--- src/rtl/shift_add_pipe.sv ---
// shift_add_pipe: multi-lane pipelined constant-coefficient multiplier.
// Each lane's weight is split at elaboration into up to DEPTH signed
// power-of-two terms, and one term is applied per pipeline stage. An output
// stage rescales by NFRAC bits and saturates back to BITS. A weight that is
// not exactly representable in DEPTH terms uses a true multiply in stage 1.
// Flow control is a global stall: every stage advances only when the output
// register is empty or being drained.
// Optional build macro SHIFT_ADD_ROUND_EN: round half up before rescaling
// (otherwise the rescale truncates toward -inf).
module shift_add_pipe #(
   parameter int NCH   = 4,
   parameter int BITS  = 17,
   parameter int NFRAC = 8,
   parameter int DEPTH = 3,
   parameter logic [NCH*BITS-1:0] WEIGHTS = '0
) (
   input  logic                clk,
   input  logic                reset,
   input  logic                in_valid,
   output logic                in_ready,
   input  logic [NCH*BITS-1:0] data_in,
   output logic                out_valid,
   input  logic                out_ready,
   output logic [NCH*BITS-1:0] data_out
);

   localparam int AW = 2 * BITS;

   // Nearest power of two to a positive value; exact ties round upward so
   // that e.g. 384 becomes +512 -128.
   function automatic longint nearest_pow2(longint a);
      longint p = 1;
      for (int b = 0; b < 62; b++) begin
         if ((p << 1) <= a) p = p << 1;
      end
      if ((a - p) >= ((p << 1) - a)) p = p << 1;
      return p;
   endfunction

   // Next greedy signed term for a remainder (0 once the remainder is 0).
   function automatic longint next_term(longint rem);
      if (rem == 0) return 0;
      else if (rem > 0) return nearest_pow2(rem);
      else return -nearest_pow2(-rem);
   endfunction

   // Term number idx of the greedy decomposition of w.
   function automatic longint term_val(longint w, int idx);
      longint rem = w;
      longint t = 0;
      for (int j = 0; j <= idx; j++) begin
         t   = next_term(rem);
         rem = rem - t;
      end
      return t;
   endfunction

   // A weight is complex when DEPTH greedy terms leave a nonzero remainder.
   function automatic bit is_complex(longint w);
      longint rem = w;
      for (int j = 0; j < DEPTH; j++) begin
         rem = rem - next_term(rem);
      end
      return rem != 0;
   endfunction

   // Shift amount of an exact power of two.
   function automatic int log2_exact(longint v);
      int r = 0;
      for (int b = 0; b < 62; b++) begin
         if ((longint'(1) << b) == v) r = b;
      end
      return r;
   endfunction

   localparam logic signed [AW-1:0] SAT_MAX = AW'((longint'(1) <<< (BITS-1)) - 1);
   localparam logic signed [AW-1:0] SAT_MIN = AW'(-(longint'(1) <<< (BITS-1)));
`ifdef SHIFT_ADD_ROUND_EN
   localparam logic signed [AW-1:0] RND_HALF =
      (NFRAC > 0) ? AW'(longint'(1) <<< ((NFRAC > 0) ? NFRAC - 1 : 0)) : '0;
`endif

   logic                   adv;
   logic                   stage_vld [DEPTH];
   logic signed [BITS-1:0] x_q       [DEPTH][NCH];
   logic signed [AW-1:0]   acc_q     [DEPTH][NCH];
   logic signed [AW-1:0]   x_src     [DEPTH][NCH];
   logic signed [AW-1:0]   acc_src   [DEPTH][NCH];
   logic signed [AW-1:0]   acc_nxt   [DEPTH][NCH];
   logic signed [AW-1:0]   scaled;
   logic [NCH*BITS-1:0]    out_nxt;

   assign adv      = !out_valid || out_ready;
   assign in_ready = adv;

   // Per-lane, per-stage datapath: stage k applies weight term k to the
   // sign-extended sample travelling alongside the accumulator.
   for (genvar i = 0; i < NCH; i++) begin : g_lane
      localparam logic signed [BITS-1:0] W = WEIGHTS[i*BITS +: BITS];
      localparam longint WL   = longint'(W);
      localparam bit     CPLX = is_complex(WL);
      for (genvar k = 0; k < DEPTH; k++) begin : g_stage
         localparam longint T = term_val(WL, k);
         if (k == 0) begin : g_src
            assign x_src[k][i]   = {{BITS{data_in[i*BITS+BITS-1]}}, data_in[i*BITS +: BITS]};
            assign acc_src[k][i] = '0;
         end else begin : g_src
            assign x_src[k][i]   = {{BITS{x_q[k-1][i][BITS-1]}}, x_q[k-1][i]};
            assign acc_src[k][i] = acc_q[k-1][i];
         end
         if (CPLX && (k == 0)) begin : g_op
            localparam logic signed [AW-1:0] W_EXT = AW'(WL);
            assign acc_nxt[k][i] = x_src[k][i] * W_EXT;
         end else if (CPLX) begin : g_op
            assign acc_nxt[k][i] = acc_src[k][i];
         end else if (T > 0) begin : g_op
            localparam int SH = log2_exact(T);
            assign acc_nxt[k][i] = acc_src[k][i] + (x_src[k][i] <<< SH);
         end else if (T < 0) begin : g_op
            localparam int SH = log2_exact(-T);
            assign acc_nxt[k][i] = acc_src[k][i] - (x_src[k][i] <<< SH);
         end else begin : g_op
            assign acc_nxt[k][i] = acc_src[k][i];
         end
      end
   end

   // Rescale the final accumulator of every lane and clamp it into BITS.
   always_comb begin
      out_nxt = '0;
      scaled  = '0;
      for (int i = 0; i < NCH; i++) begin
`ifdef SHIFT_ADD_ROUND_EN
         scaled = (acc_q[DEPTH-1][i] + RND_HALF) >>> NFRAC;
`else
         scaled = acc_q[DEPTH-1][i] >>> NFRAC;
`endif
         if (scaled > SAT_MAX)
            out_nxt[i*BITS +: BITS] = SAT_MAX[BITS-1:0];
         else if (scaled < SAT_MIN)
            out_nxt[i*BITS +: BITS] = SAT_MIN[BITS-1:0];
         else
            out_nxt[i*BITS +: BITS] = scaled[BITS-1:0];
      end
   end

   // Whole pipeline, valid bits included, moves one place on adv and freezes
   // otherwise; reset empties every stage and the output register.
   always_ff @(posedge clk or posedge reset) begin
      if (reset) begin
         for (int k = 0; k < DEPTH; k++) begin
            stage_vld[k] <= 1'b0;
            for (int i = 0; i < NCH; i++) begin
               x_q[k][i]   <= '0;
               acc_q[k][i] <= '0;
            end
         end
         out_valid <= 1'b0;
         data_out  <= '0;
      end else if (adv) begin
         stage_vld[0] <= in_valid;
         for (int i = 0; i < NCH; i++) begin
            x_q[0][i] <= data_in[i*BITS +: BITS];
         end
         for (int k = 0; k < DEPTH; k++) begin
            for (int i = 0; i < NCH; i++) begin
               acc_q[k][i] <= acc_nxt[k][i];
            end
         end
         for (int k = 1; k < DEPTH; k++) begin
            stage_vld[k] <= stage_vld[k-1];
            for (int i = 0; i < NCH; i++) begin
               x_q[k][i] <= x_q[k-1][i];
            end
         end
         out_valid <= stage_vld[DEPTH-1];
         data_out  <= out_nxt;
      end
   end

endmodule

--- config.mk ---
export PLATFORM = ihp-sg13g2
export DESIGN_NAME = shift_add_pipe
export DESIGN_NICKNAME = d
export VERILOG_FILES = /design/src/rtl/shift_add_pipe.sv
export SDC_FILE = /design/constraint.sdc
export NUM_CORES = 1
export LEC_CHECK = 0
export BUFFER_PORTS_ARGS = -buffer_cell sg13g2_buf_4
export CORE_AREA = 30 30 93 96
export CTS_BUF_LIST = sg13g2_buf_8 sg13g2_buf_16
export DETAILED_ROUTE_END_ITERATION = 10
export DIE_AREA = 0 0 123 126
export GPL_TIMING_DRIVEN = 0
export PLACE_DENSITY = 0.78
export SYNTH_ARGS = -nofsm -noshare
export SYNTH_HDL_FRONTEND = slang
export SYNTH_SLANG_ARGS = --single-unit
--- constraint.sdc ---
create_clock -name clk -period 0.8 [get_ports clk]
set_input_delay 0.12 -clock clk [delete_from_list [all_inputs] [get_ports clk]]
set_output_delay 0.12 -clock clk [all_outputs]
set_load 0.005 [all_outputs]
--- ihp-sg13g2_excerpts/config.mk ---
# From ihp-sg13g2/config.mk (excerpt)
# The design's config.mk overrides what is set with ?=.
export DONT_USE_CELLS += \
sg13g2_lgcp_1 \
sg13g2_sighold \
sg13g2_slgcp_1 \
sg13g2_dfrbp_2
export IO_PLACER_V ?= Metal2
export IO_PLACER_H ?= Metal3
export MIN_ROUTING_LAYER    ?= Metal2
export MAX_ROUTING_LAYER    ?= Metal5
--- ihp-sg13g2_excerpts/tech.lef ---
# From ihp-sg13g2/lef/sg13g2_tech.lef (excerpt)
LAYER Metal2
  TYPE ROUTING ;
  DIRECTION VERTICAL ;
  PITCH 0.48 ;
  WIDTH 0.20 ;
END Metal2
LAYER Metal3
  TYPE ROUTING ;
  DIRECTION HORIZONTAL ;
  PITCH 0.42 ;
  WIDTH 0.20 ;
END Metal3
LAYER Metal4
  TYPE ROUTING ;
  DIRECTION VERTICAL ;
  PITCH 0.48 ;
  WIDTH 0.20 ;
END Metal4
LAYER Metal5
  TYPE ROUTING ;
  DIRECTION HORIZONTAL ;
  PITCH 0.42 ;
  WIDTH 0.20 ;
END Metal5
# From ihp-sg13g2/lef/sg13g2_stdcell.lef (excerpt)
SITE CoreSite
  CLASS CORE ;
  SIZE 0.48 BY 3.78 ;
END CoreSite
--- ihp-sg13g2_excerpts/setRC.tcl ---
# From ihp-sg13g2/setRC.tcl (excerpt)
# kohm/um and pF/um, for estimates until the routed wires are extracted.
set_layer_rc -layer Metal2 -resistance 2.53519E-03 -capacitance 1.69121E-04
set_layer_rc -layer Metal3 -resistance 1.54329E-03 -capacitance 1.82832E-04
set_layer_rc -layer Metal4 -resistance 6.31424E-04 -capacitance 1.66454E-04
set_layer_rc -layer Metal5 -resistance 6.84051E-04 -capacitance 8.57431E-05
set_wire_rc -signal -resistance 2.07259E-03 -capacitance 1.73072E-04
set_wire_rc -clock -resistance 2.48603E-03 -capacitance 1.44812E-04
--- ihp-sg13g2_excerpts/cells.lib ---
/* An excerpt, not the whole library; the values are those that the flow read. It holds, for a
   selection of cell families, the type with the most instances after synthesis. Some cells of the
   worst setup path after layout are included. Delay tables are given for some arcs of that path,
   cut to the rows and columns near its slews and loads. The other tables are samples, cut to their
   first index points. Other cells, attributes and tables are omitted. */
/* ihp-sg13g2/lib/sg13g2_stdcell_typ_1p20V_25C.lib */
library (sg13g2_stdcell_typ_1p20V_25C) {
  delay_model : table_lookup;
  capacitive_load_unit (1,pf);
  leakage_power_unit : "1pW";
  time_unit : "1ns";
  voltage_unit : "1V";
  nom_temperature : 25;
  nom_voltage : 1.2;
  operating_conditions (sg13g2_stdcell_typ_1p20V_25C) {
    process : 1;
    temperature : 25;
    voltage : 1.2;
  }
  power_lut_template (POWER_7x7ds1) {
    variable_1 : input_transition_time;
    variable_2 : total_output_net_capacitance;
  }
  lu_table_template (TIMING_DELAY_7x7ds1) {
    variable_1 : input_net_transition;
    variable_2 : total_output_net_capacitance;
  }
  cell (sg13g2_buf_1) {
    area : 7.2576;
    cell_leakage_power : 110.317;
    pin (X) {
      direction : "output";
      function : "A";
      max_capacitance : 0.3;
      internal_power () {
        related_pin : "A";
        rise_power (POWER_7x7ds1) {
          index_1 ("0.0186, 0.0966, 0.174");
          index_2 ("0.001, 0.0234");
          values ( \
            "0.00571442, 0.00612442", \
            "0.00544305, 0.00577911", \
            "0.00548104, 0.00572757" \
          );
        }
      }
    }
    pin (A) {
      direction : "input";
      capacitance : 0.00226339;
    }
  }
  cell (sg13g2_buf_4) {
    area : 14.5152;
    pin (X) {
      direction : "output";
      function : "A";
      max_capacitance : 1.2;
      timing () {
        related_pin : "A";
        timing_sense : positive_unate;
        timing_type : combinational;
        cell_fall (TIMING_DELAY_7x7ds1) {
          index_1 ("0.0186, 0.0966");
          index_2 ("0.001, 0.0936, 0.156");
          values ( \
            "0.0624446, 0.126646, 0.162059", \
            "0.0998451, 0.165055, 0.200625" \
          );
        }
      }
    }
    pin (A) {
      direction : "input";
      capacitance : 0.00370215;
    }
  }
  cell (sg13g2_dfrbpq_1) {
    area : 48.9888;
    cell_leakage_power : 510.516;
    pin (Q) {
      direction : "output";
      function : "IQ";
      max_capacitance : 0.3;
      timing () {
        related_pin : "CLK";
        timing_sense : non_unate;
        timing_type : rising_edge;
        cell_rise (TIMING_DELAY_7x7ds1) {
          index_1 ("0.0186, 0.0966, 0.174");
          index_2 ("0.001, 0.0234, 0.039");
          values ( \
            "0.156312, 0.221556, 0.264872", \
            "0.193883, 0.259702, 0.303134", \
            "0.219552, 0.28525, 0.328671" \
          );
        }
      }
    }
    pin (CLK) {
      direction : "input";
      capacitance : 0.00276968;
    }
    pin (D) {
      direction : "input";
      capacitance : 0.00141962;
    }
    pin (RESET_B) {
      direction : "input";
      capacitance : 0.00508666;
    }
    ff (IQ,IQN) {
      clear : "RESET_B'";
      clocked_on : "CLK";
      next_state : "D";
    }
  }
  cell (sg13g2_mux2_1) {
    area : 18.144;
    cell_leakage_power : 246.339;
    pin (X) {
      direction : "output";
      function : "(!S*A0)+(S*A1)";
      max_capacitance : 0.3;
    }
    pin (A0) {
      direction : "input";
      capacitance : 0.00278055;
    }
    pin (A1) {
      direction : "input";
      capacitance : 0.00288461;
    }
    pin (S) {
      direction : "input";
      capacitance : 0.00505031;
    }
  }
  cell (sg13g2_nand2b_2) {
    area : 14.5152;
    cell_leakage_power : 207.93;
    pin (Y) {
      direction : "output";
      function : "!(!A_N*B)";
      max_capacitance : 0.6;
      timing () {
        related_pin : "B";
        timing_sense : negative_unate;
        timing_type : combinational;
        cell_fall (TIMING_DELAY_7x7ds1) {
          index_1 ("0.0186, 0.0966, 0.174");
          index_2 ("0.001, 0.0468, 0.078");
          values ( \
            "0.0274965, 0.129096, 0.195818", \
            "0.0485484, 0.170376, 0.237851", \
            "0.0602434, 0.206255, 0.277839" \
          );
        }
      }
    }
    pin (A_N) {
      direction : "input";
      capacitance : 0.00219968;
    }
    pin (B) {
      direction : "input";
      capacitance : 0.00561566;
    }
  }
}
# ---- Use of the excerpt's cells after synthesis
# cell count area_um2
set synth_cell_usage {}
lappend synth_cell_usage {buf_1 68 493.5}
lappend synth_cell_usage {dfrbpq_1 4 196.0}
lappend synth_cell_usage {mux2_1 3 54.4}
lappend synth_cell_usage {nand2b_2 1 14.5}
lappend synth_cell_usage {{other types (3)} 3 21.8}
lappend synth_cell_usage {total 79 780.2}

# ---- Worst setup path after layout, arc by arc
# Loads are pin plus wire capacitance. Wire resistance can move a delay away from a plain table lookup.
dict set report layout_launch {
  kind {register to output}
  launch_clock_arrival_ns 0.1161
}
# cell pins edge_in_out wire_delay_in_ns input_transition_ns output_load_pF cell_delay_ns t_out_ns
set layout_arcs {}
lappend layout_arcs {dfrbpq_1 CLK->Q rise->rise 0.0000 0.0191 0.0109 0.1853 0.3014}
lappend layout_arcs {nand2b_2 B->Y rise->fall 0.0001 0.0534 0.0256 0.0961 0.3976}
lappend layout_arcs {buf_4 A->X fall->fall 0.0003 0.0904 0.0092 0.1026 0.5004}
dict set report layout_path_end {
  arrival_time_ns 0.5006
  required_ns 0.6800
  path_slack_ns 0.1794
}

==> impl_results.md <==
- Via count: 365
- Commonest non-fill, non-tap cells in the layout: buf_1, tielo, buf_4
- TritonCTS buffer count: 3
- All-layer global routing usage: 0.0269
- CTS tree: done
- Max Buffers Root-to-Sink: 2
- Setup-failing EPs final: 0
- RR Startpoint: out_valid
- Biggest area consumer among synthesized cells: buf_1
- Die W: 123 µm
- # Max-Cap Violations: 0
- Final hold vios: 0
- Distinct cells, synth: 7
- Total power: 1.00 mW
- Root Buffer: buf_8
- Post-CTS sizing: 0
- Largest delay contributor family on the critical path: flip-flops
- Core footprint: 4010 µm²
- Buf/Inv on CP: 1
- HPWL Detailed: 3050 µm
- Mean Syn Cell Area: 9.88 µm²
- Well Taps: 0
- Synth top area share: 0.633
- Non-Filler Instances: 154
- Layout area overhead: 80.7%
- Slew Limit Fails: 0
- Actual slew at the worst max-slew pin: 0.108 ns
- Max-fanout violation count: 0
- Required @ worst endpoint: 0.68 ns
- Antenna Cells: 0
- Slew headroom: 0.957
- Post-CTS setup buffer count: 0
- Max Fclk: 1610 MHz
- DR vias/cell: 2.37
- Max incr delay on CP: 0.19 ns
- Worst Hold Class: input port to flop
- Final setup TNS: 0 ns
- Metal4 routed WL: 8 µm
- Register area share after synthesis: 0.251
- Final worst path period need: 0.621 ns
- H-tree depth: 1
- Drt first pass iters: 2
- Post-Syn Area: 780 µm²
- Worst-skew pair later-pin latency: 0.12 ns
- CTS Sinks: 4
- Nature of the critical path startpoint: flop
- Final worst setup slack: 0.179 ns
- Fraction of layout cells with a size suffix above 1: 0.0584
- Total gr overflow: 0
- Die height: 126 µm
- Largest net degree at the start of global routing: 6
- Setup Skew: 0.000868 ns
- Crit. Startpoint: out_valid
- Post-Route WL: 3140 µm
- RSZ-0062 raised after global routing: no
- CP endpoint kind: output pin
- Dpl cells: 151
- Final Wtd Congestion: 0.591
- Status: completed
- Slowest stage cell, crit path: dfrbpq_1
- Worst vdd ir: 967 µV
- First-pass GRT wire length: 3940 µm
- Post-route DRC: 0
- Static leakage: 164 nW
- Routed length on Metal3: 1510 µm
- Arrival @ worst endpoint: 0.50 ns
- Wl on Metal2: 1620 µm
- Hold path start: in_valid
- Cts-stage hold buffer count: 0
- Routed wire per std cell: 20.4 µm
- Crit Path Class: flop to output pin
- Initial antenna violation count: 0
- Cells after synthesis: 79
- PortBufs: 5
- Antenna viol nets, final: 0
- FF+latch count, synth: 4
- Vias in the first global route: 361
- Final worst-path cycle share: 0.776
- Clock transition at the registers of the reported paths: 0.02 ns
- Synth area leaders: buf_1, dfrbpq_1, mux2_1
- Ys Warns: 1
- Fin nets: 228
- Power per cell area: 710 nW/µm²
- Die ar.: 15500 µm²
- Cell Chain, Critical Path: nand2b_2 > buf_4
- Rows: 17
- Setup WS pre-CTS: 0.208 ns
- Crit-path max FO: 5
- Initial Utilization: 0.195
- I/O pin total: 142
- Number of DRC markers in iteration 0: 14
power by group:
part / internal [mW] / switching, mW
sequential: 0.380 / 0.0253
clock: 0.274 / 0.0700
combinational: 0.142 / 0.109
Yosys cell counts, drive strengths merged:
library cell	count
buf	68
dfrbpq	4
mux2	3
nand2b	2
inv	1
tielo	1
layout make-up:
class                   count  area, µm²
fillers                   289       2600
plain buffers              68        494
tie cells                  68        494
flip-flops and latches      4        196
multi-input cells           5       78.0
repair buffers              5       72.6
clock buffers               3       70.8
inverters                   1       5.44
through the flow:
stage	util	cell area (µm²)	hold WS [ns]
global route	0.352	1410	0.201
CTS	0.352	1410	0.194
detailed placement	0.334	1340	0.268
finish	0.352	1410	0.197
global placement	0.334	1340	0.270
floorplan	-	1270	0.249
metal layers:
| metal | global-route usage | vias to the layer above | part of all wire |
|---|---|---|---|
| Metal5 | 0 | - | 0 |
| Metal1 | - | 256 | - |
| Metal2 | 0.0639 | 107 | 0.52 |
| Metal3 | 0.0457 | 2 | 0.48 |
| Metal4 | 0 | 0 | 0.0025 |
cell families (layout without fill, tap and decap cells):
kind of cell,Yosys count,count (layout),synth area share
muxes,3,3,0.0698
other,1,68,0.00930
buffers and inverters,69,77,0.640
and+or+nand+nor,2,2,0.0302
DFF,4,4,0.251
path summary, 6_finish.rpt:
check	end	slack, ns	cells past startpoint
max in group asynchronous	stage_vld[1]	0.50	2
min	stage_vld[2]	0.20	2
min reg2reg	out_valid	0.27	1
min in group asynchronous	stage_vld[0]	0.28	2
max reg2reg	stage_vld[0]	0.25	2
max	in_ready	0.18	2
sequential cells by signal, indices dropped and copies added (netlist names):
signal and cells:
stage_vld 3, out_valid 1
Power figures use the tool's default switching activity.
